[config.mk]
export PLATFORM = asap7
export DESIGN_NAME = alu_op_sequencer
export DESIGN_NICKNAME = d
export VERILOG_FILES = /design/src/rtl/alu_seq_pkg.sv /design/src/rtl/alu_seq_regfile.sv /design/src/rtl/alu_op_sequencer.sv
export SDC_FILE = /design/constraint.sdc
export NUM_CORES = 1
export LEC_CHECK = 0
export BUFFER_PORTS_ARGS = -buffer_cell BUFx2_ASAP7_75t_R
export CORE_UTILIZATION = 50
export CORNER = BC
export DETAILED_ROUTE_END_ITERATION = 8
export HOLD_SLACK_MARGIN = 6.0
export PLACE_DENSITY = 0.82
export SLEW_MARGIN = 20
export SYNTH_ARGS = -nofsm -noshare
export SYNTH_HDL_FRONTEND = slang
export SYNTH_SLANG_ARGS = --single-unit
[constraint.sdc]
# times in ps, capacitances in fF
create_clock -name clk -period 460 [get_ports clk]
set_clock_uncertainty 5 [all_clocks]
set_input_delay 46 -clock clk [delete_from_list [all_inputs] [get_ports clk]]
set_output_delay 46 -clock clk [all_outputs]
set_load 5 [all_outputs]
[src/rtl/alu_seq_pkg.sv]
// ============================================================================
// Module      : alu_seq_pkg
// Description : Shared types and default sizes for the ALU op sequencer:
//               FSM state encoding, datapath width, register file depth and
//               register address width.
// Revision    : 1.0 - initial release
// ============================================================================
`default_nettype none

package alu_seq_pkg;

  localparam int DEF_WIDTH = 16;
  localparam int DEF_NREG  = 4;
  localparam int REG_AW    = $clog2(DEF_NREG);

  typedef enum logic [1:0] {
    S_IDLE = 2'd0,
    S_EXEC = 2'd1,
    S_RESP = 2'd2
  } state_t;

endpackage

`default_nettype wire

[src/rtl/alu_seq_regfile.sv]
// ============================================================================
// Module      : alu_seq_regfile
// Description : NREG x WIDTH register file with two combinational read ports
//               and one synchronous write port, cleared by synchronous reset.
// Revision    : 1.0 - initial release
// Ports       : clk, rst        - clock, synchronous active-high reset
//               we_i            - write enable
//               waddr_i/wdata_i - write address / data
//               raddr_a_i/rdata_a_o, raddr_b_i/rdata_b_o - read ports
// ============================================================================
`default_nettype none

module alu_seq_regfile
  import alu_seq_pkg::*;
#(
  parameter int WIDTH = DEF_WIDTH,
  parameter int NREG  = DEF_NREG,
  parameter int AW    = $clog2(NREG)
) (
  input  logic             clk,
  input  logic             rst,
  input  logic             we_i,
  input  logic [AW-1:0]    waddr_i,
  input  logic [WIDTH-1:0] wdata_i,
  input  logic [AW-1:0]    raddr_a_i,
  output logic [WIDTH-1:0] rdata_a_o,
  input  logic [AW-1:0]    raddr_b_i,
  output logic [WIDTH-1:0] rdata_b_o
);

  logic [WIDTH-1:0] regs_q [NREG];

  always_ff @(posedge clk) begin
    if (rst) begin
      for (int i = 0; i < NREG; i++) begin
        regs_q[i] <= '0;
      end
    end else if (we_i) begin
      regs_q[waddr_i] <= wdata_i;
    end
  end

  assign rdata_a_o = regs_q[raddr_a_i];
  assign rdata_b_o = regs_q[raddr_b_i];

endmodule

`default_nettype wire

[src/rtl/alu_op_sequencer.sv]
// ============================================================================
// Module      : alu_op_sequencer
// Description : Sequences register-level commands onto a combinational ALU.
//               Loads write the register file directly; ALU ops latch their
//               operands, give the ALU one EXEC cycle, write the result back
//               and present it on a valid/ready response port.
// Revision    : 1.0 - initial release
// Ports       : clk, rst                          - clock, sync active-high reset
//               cmd_valid_i/cmd_ready_o           - command handshake
//               cmd_ld_i, cmd_imm_i, cmd_opc_i    - load flag, immediate, opcode
//               cmd_rd_i, cmd_rs1_i, cmd_rs2_i    - register addresses
//               cmd_use_cf_i                      - carry-in from stored carry
//               alu_a_o, alu_b_o, alu_c_o, alu_opc_o - ALU operand drive
//               alu_w_i, alu_co_i, alu_zr_i       - ALU result and flags
//               res_valid_o/res_ready_i           - response handshake
//               res_data_o, res_co_o, res_zr_o    - captured result and flags
// ============================================================================
`default_nettype none

module alu_op_sequencer
  import alu_seq_pkg::*;
#(
  parameter int WIDTH = DEF_WIDTH,
  parameter int NREG  = DEF_NREG
) (
  input  logic                     clk,
  input  logic                     rst,
  input  logic                     cmd_valid_i,
  output logic                     cmd_ready_o,
  input  logic                     cmd_ld_i,
  input  logic [WIDTH-1:0]         cmd_imm_i,
  input  logic [2:0]               cmd_opc_i,
  input  logic [$clog2(NREG)-1:0]  cmd_rd_i,
  input  logic [$clog2(NREG)-1:0]  cmd_rs1_i,
  input  logic [$clog2(NREG)-1:0]  cmd_rs2_i,
  input  logic                     cmd_use_cf_i,
  output logic [WIDTH-1:0]         alu_a_o,
  output logic [WIDTH-1:0]         alu_b_o,
  output logic                     alu_c_o,
  output logic [2:0]               alu_opc_o,
  input  logic [WIDTH-1:0]         alu_w_i,
  input  logic                     alu_co_i,
  input  logic                     alu_zr_i,
  output logic                     res_valid_o,
  input  logic                     res_ready_i,
  output logic [WIDTH-1:0]         res_data_o,
  output logic                     res_co_o,
  output logic                     res_zr_o
);

  localparam int AW = $clog2(NREG);

  state_t state_q, state_d;

  logic [WIDTH-1:0] opa_q, opb_q;
  logic             cin_q;
  logic [2:0]       opc_q;
  logic [AW-1:0]    rd_q;
  logic             cf_q;
  logic [WIDTH-1:0] res_data_q;
  logic             res_co_q, res_zr_q;

  logic             exec;
  logic             accept;
  logic             rf_we;
  logic [AW-1:0]    rf_waddr;
  logic [WIDTH-1:0] rf_wdata;
  logic [WIDTH-1:0] rf_rdata_a, rf_rdata_b;

  // ---------------------------------------------------------------- FSM
  always_ff @(posedge clk) begin
    if (rst) begin
      state_q <= S_IDLE;
    end else begin
      state_q <= state_d;
    end
  end

  always_comb begin
    state_d     = state_q;
    cmd_ready_o = 1'b0;
    res_valid_o = 1'b0;
    exec        = 1'b0;
    case (state_q)
      S_IDLE: begin
        cmd_ready_o = 1'b1;
        // Loads complete in IDLE; only ALU ops leave it.
        if (cmd_valid_i && !cmd_ld_i) begin
          state_d = S_EXEC;
        end
      end
      S_EXEC: begin
        exec    = 1'b1;
        state_d = S_RESP;
      end
      S_RESP: begin
        res_valid_o = 1'b1;
        if (res_ready_i) begin
          state_d = S_IDLE;
        end
      end
      default: state_d = S_IDLE;
    endcase
  end

  assign accept = cmd_valid_i && cmd_ready_o;

  // ---------------------------------------------------------- register file
  // Loads only happen in IDLE and writeback only in EXEC, so one write port
  // suffices and the two sources never collide.
  assign rf_we    = (accept && cmd_ld_i) || exec;
  assign rf_waddr = exec ? rd_q    : cmd_rd_i;
  assign rf_wdata = exec ? alu_w_i : cmd_imm_i;

  alu_seq_regfile #(
    .WIDTH (WIDTH),
    .NREG  (NREG),
    .AW    (AW)
  ) u_regfile (
    .clk       (clk),
    .rst       (rst),
    .we_i      (rf_we),
    .waddr_i   (rf_waddr),
    .wdata_i   (rf_wdata),
    .raddr_a_i (cmd_rs1_i),
    .rdata_a_o (rf_rdata_a),
    .raddr_b_i (cmd_rs2_i),
    .rdata_b_o (rf_rdata_b)
  );

  // ------------------------------------------------------ operand registers
  // Operands are sampled at accept, so rd aliasing rs1/rs2 is harmless.
  always_ff @(posedge clk) begin
    if (rst) begin
      opa_q <= '0;
      opb_q <= '0;
      cin_q <= 1'b0;
      opc_q <= '0;
      rd_q  <= '0;
    end else if (accept && !cmd_ld_i) begin
      opa_q <= rf_rdata_a;
      opb_q <= rf_rdata_b;
      cin_q <= cmd_use_cf_i ? cf_q : 1'b0;
      opc_q <= cmd_opc_i;
      rd_q  <= cmd_rd_i;
    end
  end

  // ------------------------------------------------ carry flag and response
  always_ff @(posedge clk) begin
    if (rst) begin
      cf_q       <= 1'b0;
      res_data_q <= '0;
      res_co_q   <= 1'b0;
      res_zr_q   <= 1'b0;
    end else if (exec) begin
      cf_q       <= alu_co_i;
      res_data_q <= alu_w_i;
      res_co_q   <= alu_co_i;
      res_zr_q   <= alu_zr_i;
    end
  end

  assign alu_a_o    = opa_q;
  assign alu_b_o    = opb_q;
  assign alu_c_o    = cin_q;
  assign alu_opc_o  = opc_q;
  assign res_data_o = res_data_q;
  assign res_co_o   = res_co_q;
  assign res_zr_o   = res_zr_q;

endmodule

`default_nettype wire
### After elaboration in Yosys (flattened, before gate mapping)

Memories as Yosys holds them, arrays and structs flattened. A register that Yosys moved wholly into a read port is not among the register bits.
Index checks and enable logic that the tools add are counted.

* reductions and logical operators: 9
* add/subtract/negate cells: 0
* multipliers: 0
* bitwise gates (word level): 0
* equality and inequality tests: 4
* div/mod/pow operators: 0
* shift-type cells: 0
* $lt $le $gt $ge: 0
* muxes and demuxes: 17

Operators with widths (number)
* 2-to-1 mux 16 bit: 2
* OR reduction 16 bit: 1
* 2-to-1 mux 1 bit: 10
* 2-to-1 mux 2 bit: 4
* case mux 2 bit (3 select lines): 1
* logical AND 1 bit: 4
* != test 2 bit (second input constant): 2
* == test 2 x 1 -> 1 bit (second input constant): 1
* == test 2 bit (second input constant): 1
* zero test 2 bit: 1
* AND reduction 2 bit: 1
* zero test 1 bit: 1
* logical OR 1 bit: 1

* input port bits: 49
* memories kept: 1
* bits in writable memories: 64
* logic and storage cells: 38
* flip-flop bits (word level): 26
* ROM bits: 0
* latch bits: 0
* output and inout port bits: 56

Memory list
* u_regfile.regs_q: depth 4, width 16, read ports 2, clocked after memory_dff 2, wr ports 4, RTL line alu_seq_regfile.sv:31 `logic [WIDTH-1:0] regs_q [NREG];`

### Longest topological paths before layout

Gate-level depths: netlist (run 1).

* depth after elaboration: 10
* gate-level depth with buffers: 8
* depth with buffers taken out: 5

### Hierarchy

A second synthesis (run 1) with hierarchy kept.

* cell total of the unflattened synthesis: 839
* area, all modules: 99.450 um2

Modules (own cells, without submodules)
* alu_seq_regfile: area each 60.580 um2, cells each 526, times used 1, seq. area each 18.662 um2
* alu_op_sequencer: area each 38.870 um2, cells each 313, times used 1, seq. area each 16.913 um2

### Worst setup path before layout (run 1)

No wires, ideal clock.

* path kind: register to register
* start point: register state_q[1]
* end point: memory u_regfile.regs_q[0][11] (netlist bit)
* clock period less this slack: 205.6 ps
* path buffers: 3
* required time: 439.9 ps
* data arrival time: 185.5 ps
* cell stages (with the launch flop): 9
* setup time: 15.1 ps
* path slack: 254.4 ps
* path through: DFFHQNx1 INVx3 BUFx6f OR3x1 AO221x1 BUFx3 BUFx3 OAI21x1 OA21x2

RTL lines
* from (decl): RTL line alu_op_sequencer.sv:53 `state_t state_q, state_d;`
* from (signal assigned): RTL line alu_op_sequencer.sv:75 `state_q <= state_d;`
* to (decl): RTL line alu_seq_regfile.sv:31

### Final worst setup path (run 1)

* start point: register state_q[0]
* end point: register opa_q[7] (netlist: alu_a_o[7]), read port of u_regfile.regs_q

* cells in the longest elaborated chain, start to end: 4

Ends and longest elaborated chain
* zero test 2 bit: RTL line alu_op_sequencer.sv:84 `case (state_q)`
* 2-to-1 mux 1 bit: RTL line alu_op_sequencer.sv:84
* logical AND 1 bit: RTL line alu_op_sequencer.sv:106 `assign accept = cmd_valid_i && cmd_ready_o;`
* logical AND 1 bit: RTL line alu_op_sequencer.sv:140 `end else if (accept && !cmd_ld_i) begin`
* to (decl): RTL line alu_op_sequencer.sv:55 `logic [WIDTH-1:0] opa_q, opb_q;`

Every way passes these cells.
A chain may end at the register's enable or synchronous reset.

==> metrics.md, run 1 <==
| Metric | Value |
|---|---|
| Status | complete, no violations |
| Worst hold path type | in -> reg |
| GRT Total Usage | 9.363% |
| # DRC | 0 |
| IO Pins | 105 |
| Period utilization | 67.22% |
| Register Area | 35.58 sq um |
| Postcts setup bufs | 0 |
| Max stage delay cell, worst path | INVx1 |
| DR iter-0 viols | 154 |
| CTS resizes | 0 |
| Max Clk Rate | 3.234 GHz |
| M2 global-route usage | 25.15% |
| Die width | 15.47 microns |
| Final min period | 309.2 ps |
| Multi-input logic area | 46.76 sq um |
| Top Usage Layer GRT | M2 |
| Chip height | 15.47 microns |
| Finished Layout Cells | 893 |
| Worst-Margin Slew | 177.7 ps |
| Crit path DAT | 354 ps |
| Yosys warns | 1 |
| Syn_nets | 742 |
| Synth-to-Final Area Change | 14.59% |
| Vias in the first global route | 5800 |
| 1st-pass router iterations | 4 |
| Post-synthesis cell count | 693 |
| DRT Wirelength | 1.822 mm |
| Via count | 6544 |
| Placer Congestion | 0.5335 |
| Area of the die | 239.4 sq um |
| Finished Cell Area | 104.0 sq um |
| Fraction of registers with async set or reset after synthesis | 0% |
| Pwr dens | 10730 nW/um^2 |
| Final Net Count | 833 |
| Via-per-instance ratio | 7.328 |
| Final Max Tran Viols | 0 |
| First-pass GRT wire length | 2.952 mm |
| Worst Path Max Fanout | 36 |
| Post-synthesis sequential area ratio | 39.20% |
| H-tree levels | 4 |
| Share of cells above drive strength 1 | 41.26% |
| Sink Count | 122 |
| Largest stage delay, worst path | 69 ps |
| Element type at the critical path end | register |
| Core ar. | 177.9 sq um |
| CTS root buffer | BUFx4 |
| Post-DP Area | 96.83 sq um |
| GRT overflow | 0 |
| Mapped Avg Cell Area | 0.1310 sq um |
| Worst IR drop on VDD | 0.003661 V |
| Top_reg_cell synth | DFFHQNx1 |
| Slew margin rel. | 44.48% |
| CP Buf/Inv Count | 2 |
| DP Cell Count | 841 |
| # diodes | 0 |
| Setup TNS | 0 ps |
| Max-cap violations | 0 |
| Netlist cell types | 27 |
| Finish-stage setup viols | 0 |
| Synth Register Bits | 122 |
| Dpl hpwl | 1.282 mm |
| Filler cells | 875 |
| Kind of critical path | reg -> reg |
| Crit-path cells | INVx1 > OR4x1 > INVx1 > OA211x2 |
| DRT antenna net count | 0 |
| Cell family with most CP delay | buffers and inverters |
| Starting Density | 51.02% |
| Core Rows | 49 |
| Final hold vios | 0 |
| Reg-to-reg setup timing slack | 151 ps |
| TritonCTS clock tree | done |
| Post-DR wirelength/cell | 2.040 microns |
| Clock-pin slew on the worst setup and hold paths | 11 ps |
| Clock Path Buffers | 2 |
| Clock latency on the worst-skew pair | 61 ps |
| Leak pwr | 0.06515 uW |
| Synthesized cell area | 90.76 sq um |
| M4 usage | 3.016% |
| CP Data Required Time | 505 ps |
| CTS buffer count | 17 |
| M3 usage | 15.16% |
| Worst path most repeated cell | INVx1 |
| Port Buffers | 104 |
| RSZ-0062 raised after global routing | false |
| Largest net degree at the start of global routing | 50 |
| Critical Path Source Type | register |
## routing by layer
layer | wire length [microns] | share of wire (%) | vias to the layer above
M3 | 766 | 42 | 381
M5 | 52 | 2.9 | 0
M4 | 162 | 8.9 | 53
M7 | 0 | 0 | -
M6 | 0 | 0 | 0
M1 | - | - | 2595
M2 | 841 | 46 | 3515
## tightest hold or removal path, delay by kind of cell
kind / cells / cell delay, ps
buf+inv: 2 / 24
compound gates: 2 / 15
## stage by stage
stage | hold WS, ps | utilization [%] | total power (uW) | worst slack (ps)
final | 8.855 | 58.46 | 1116 | 150.8
after global routing | 6.599 | 58.46 | 1140 | 139.8
after CTS | 7.469 | 58.46 | 1119 | 155.2
after detailed placement | 36.55 | 54.43 | 634.1 | 152.8
after global placement | 36.56 | 54.43 | 632.4 | 155.4
after floorplan | 34.24 | - | 602.5 | 254.4
## placed cells by master, fill, tap and decap left out, types with 2 or more instances in the layout
cell type,netlist,layout
BUFx4f,1,2
BUFx3,5,6
BUFx10,0,16
AND3x1,20,20
NAND2x1,37,37
DFFHQNx1,122,122
OAI22x1,16,16
INVx3,1,4
AOI211x1,33,33
OR3x1,38,38
INVx1,79,79
BUFx2,48,128
AO21x1,67,67
NOR3x1,16,16
OA211x2,72,72
OAI21x1,18,18
BUFx12,0,5
AND2x2,53,53
OA21x2,35,35
AOI21x1,17,17
OR2x2,3,3
## path summary, 6_finish.rpt
kind / start / to / cells after the start
max: state_q[0]$_SDFFE_PP0P_ / alu_a_o[7]$_SDFFE_PP0P_ / 4
min: cmd_imm_i[2] / u_regfile.regs_q[3][2]$_DFFE_PP_ / 4
max reg2reg: state_q[0]$_SDFFE_PP0P_ / alu_a_o[7]$_SDFFE_PP0P_ / 4
min reg2reg: u_regfile.regs_q[3][14]$_DFFE_PP_ / u_regfile.regs_q[3][14]$_DFFE_PP_ / 1
## sequential cells by signal (all words and copies together) (netlist names)
| name | flops |
|---|---|
| res_data_o | 16 |
| alu_a_o | 16 |
| alu_c_o | 1 |
| alu_b_o | 16 |
| res_co_o | 1 |
| alu_opc_o | 3 |
| u_regfile.regs_q | 64 |
| res_zr_o | 1 |
| state_q | 2 |
| rd_q | 2 |
## cells by family after synthesis
| logic type | Yosys count | share of synthesized area [%] |
|---|---|---|
| AND/OR/NAND/NOR | 171 | 18.02 |
| buffers and inverters | 140 | 9.285 |
| AO/OA/AOI/OAI | 260 | 33.49 |
| flip-flops | 122 | 39.20 |
## what timing repair did
action,4_1_cts,5_1_grt
hold endpoints to repair,21,0
setup endpoints to repair,0,0
hold buffers,22,0
## synthesized netlist by cell type (18+ instances only)
master / count / area share [%]
OR3x1: 38 / 3.7
DFFHQNx1: 122 / 39
INVx1: 79 / 3.8
NAND2x1: 37 / 3.6
AOI211x1: 33 / 6.4
AND2x2: 53 / 5.1
AO21x1: 67 / 6.5
BUFx2: 48 / 3.9
OA211x2: 72 / 9.3
OA21x2: 35 / 3.9
OAI21x1: 18 / 2.3
AND3x1: 20 / 1.9
## power breakdown
group | switching, uW | internal (uW) | leakage (uW)
combinational | 95.9 | 81.1 | 0.0400
sequential | 16.4 | 434 | 0.0200
clock | 163 | 325 | 0.00521
total | 275 | 841 | 0.0652
## layout make-up
type | instances | area share [%]
clock inverter | 3 | 0.2103
clock buffer | 27 | 5.145
inverter | 80 | 3.393
sequential | 122 | 34.21
tap | 98 | 2.748
multi-input combinational | 431 | 44.96
timing repair buffer | 132 | 9.337
No activity file was read; power rests on OpenSTA's default activity.
==> run 2, diff against run 1 <==
- PLACE_DENSITY: 0.82 -> 0.85
- clock period: 460 -> 270 ps (I/O delays scaled with it)
==> metrics.md, run 2 (same netlist as run 1, synthesis figures left out) <==
| Metric | Value |
|---|---|
| Core ar. | 177.9 sq um (unchanged) |
| Finish-stage setup viols | 0 (unchanged) |
| GRT Total Usage | 10.08% (+0.72 points) |
| Worst path most repeated cell | BUFx3 |
| Core Rows | 49 (unchanged) |
| TritonCTS clock tree | done |
| Synth-to-Final Area Change | 22.76% |
| CP Buf/Inv Count | 3 (+1) |
| Final min period | 222.9 ps (-86.31 ps) |
| Largest net degree at the start of global routing | 52 (+4.0%) |
| DP Cell Count | 851 (+1.2%) |
| Chip height | 15.47 microns (unchanged) |
| Gate power share | 16.7% (+0.8 points) |
| Clock-pin slew on the worst setup and hold paths | 11 ps (about the same) |
| WHS Path Cells | 3 (-1) |
| Cells on worst reg2reg path | 7 (+3) |
| Max Clk Rate | 4.486 GHz (+39%) |
| Switching share of power | 24.92% (+0.26 points) |
| Final Net Count | 923 (+11%) |
| Max-cap violations | 0 (unchanged) |
| # DRC | 0 (unchanged) |
| CTS buffer count | 17 (unchanged) |
| GRT overflow | 0 (unchanged) |
| Most frequent cells in the layout | BUFx2, DFFHQNx1, INVx1 |
| 1st-pass router iterations | 4 (unchanged) |
| Area of the die | 239.4 sq um (unchanged) |
| Via-per-instance ratio | 7.182 (-2.0%) |
| H-tree levels | 4 (unchanged) |
| Via count | 7074 (+8.1%) |
| Sink Count | 122 (unchanged) |
| Max stage delay cell, worst path | DFFHQNx1 |
| Crit-path cells | BUFx3 > AOI211x1 > AND3x1 > OAI21x1 > BUFx3 > OAI22x1 > BUFx2 |
| Clock power share | 45.2% (+1.4 points) |
| Largest register by flop count | u_regfile.regs_q |
| Most common cell after layout, fill and taps aside | BUFx2 |
| CTS root buffer | BUFx4 |
| Worst IR drop on VDD | 0.005871 V (+60%) |
| Sequential power share | 38.1% (-2.3 points) |
| IO Pins | 105 (unchanged) |
| Port Buffers | 104 (unchanged) |
| Post-DR wirelength/cell | 2.014 microns (-1.3%) |
| Finished Layout Cells | 985 (+10%) |
| Vias in the first global route | 6310 (+8.8%) |
| RSZ-0062 raised after global routing | false |
| Status | complete, no violations |
| Largest stage delay, worst path | 51 ps (-18 ps) |
| Clock latency on the worst-skew pair | 63 ps (+2 ps) |
| DR iter-0 viols | 140 (-9.1%) |
| Number of cells on the critical path | 7 (+3) |
| Element type at the critical path end | register |
| Slew margin rel. | 57.89% (+13 points) |
| Clock Path Buffers | 2 (unchanged) |
| Kind of critical path | reg -> reg |
| Largest register FFs | 64 (unchanged) |
| Critical Path Source Type | register |
| P_sw | 500.0 uW (+82%) |
| Setup TNS | 0 ps (unchanged) |
| Crit path DAT | 271 ps (-83 ps) |
| CP Data Required Time | 318 ps (-187 ps) |
| First-pass GRT wire length | 3.180 mm (+7.7%) |
| DRT Wirelength | 1.984 mm (+8.9%) |
| DRT antenna net count | 0 (unchanged) |
| Worst-Margin Slew | 134.7 ps (-42.94 ps) |
| Final total power | 2007 uW (+80%) |
| Postcts setup bufs | 0 (unchanged) |
| Worst Path Max Fanout | 16 (-56%) |
| Period utilization | 82.56% (+15 points) |
| Worst hold path type | in -> reg |
| Share of cells above drive strength 1 | 47.35% (+6.1 points) |
| Die width | 15.47 microns (unchanged) |
| Starting Density | 51.02% (unchanged) |
| Pwr dens | 18010 nW/um^2 (+68%) |
| CTS resizes | 0 (unchanged) |
| Placer Congestion | 0.5317 (-0.34%) |
| # diodes | 0 (unchanged) |
| Cell internal pwr | 1507 uW (+79%) |
| Final Max Tran Viols | 0 (unchanged) |
| Final core utilization | 62.63% (+4.2 points) |
| Leak pwr | 0.07080 uW (+8.7%) |
| Final hold vios | 0 (unchanged) |
| Cell family with most CP delay | buffers and inverters |
| Dpl hpwl | 1.325 mm (+3.4%) |
| Hold_ws | 7.271 ps (-1.584 ps) |
run 2: changes by cell type in the layout (fill, tap and decap cells not counted), sizes merged:
cell  previous run  this run
BUF            159       248
INV             83        86
run 2: per-layer routing:
metal / routed length (microns) / vias up / share of wire (%) / track usage [%]
M4: 234 / 59 / 12 / 3.587
M1: - / 2777 / - / -
M3: 875 / 475 / 44 / 17.75
M2: 824 / 3763 / 42 / 25.53
M5: 49 / 0 / 2.5 / 2.677
M6: 0 / 0 / 0 / 0
M7: 0 / - / 0 / 0
run 2: worst paths after layout:
check / start / end / slack [ps]
worst min-delay path: rst / state_q[0]$_SDFFE_PP0P_ / 7
worst max register to register: state_q[0]$_SDFFE_PP0P_ / u_regfile.regs_q[3][10]$_DFFE_PP_ / 47
worst max-delay path: state_q[0]$_SDFFE_PP0P_ / u_regfile.regs_q[3][10]$_DFFE_PP_ / 47
worst min register to register: u_regfile.regs_q[1][15]$_SDFFCE_PN0P_ / u_regfile.regs_q[1][15]$_SDFFCE_PN0P_ / 46
run 2: power groups by stage:
| stage | clock network, uW | registers (uW) | logic [uW] |
|---|---|---|---|
| floorplan | 0 | 781 | 245 |
| global placement | 0 | 784 | 296 |
| detailed placement | 0 | 785 | 298 |
| CTS | 909 | 765 | 331 |
| global route | 933 | 766 | 348 |
| finish | 907 | 765 | 335 |
run 2: worst min-delay path, stage by stage:
cell	delay, ps
BUFx2	10
BUFx2	29
NOR2x1	15
run 2: timing repair:
action | in CTS | in global routing
endpoints found under the setup margin | 0 | 0
hold buffers | 98 | 4
hold endpoints to repair | 90 | 7
run 2: cell type report:
class	instances	area [sq um]
fillers	868	66.47
clock buffers	26	5.730
inverters	80	3.528
flip-flops and latches	122	35.58
multi-input cells	431	46.76
repair buffers	222	16.53
clock inverters	6	0.4374
well taps	98	2.858
run 2: metrics by stage:
step                      area (sq um)  setup WS (ps)
after floorplan                  90.76          64.40
after global placement           97.82          58.32
after detailed placement         97.82          55.61
after CTS                        111.1          49.88
after global routing             111.4          39.41
final                            111.4          47.09
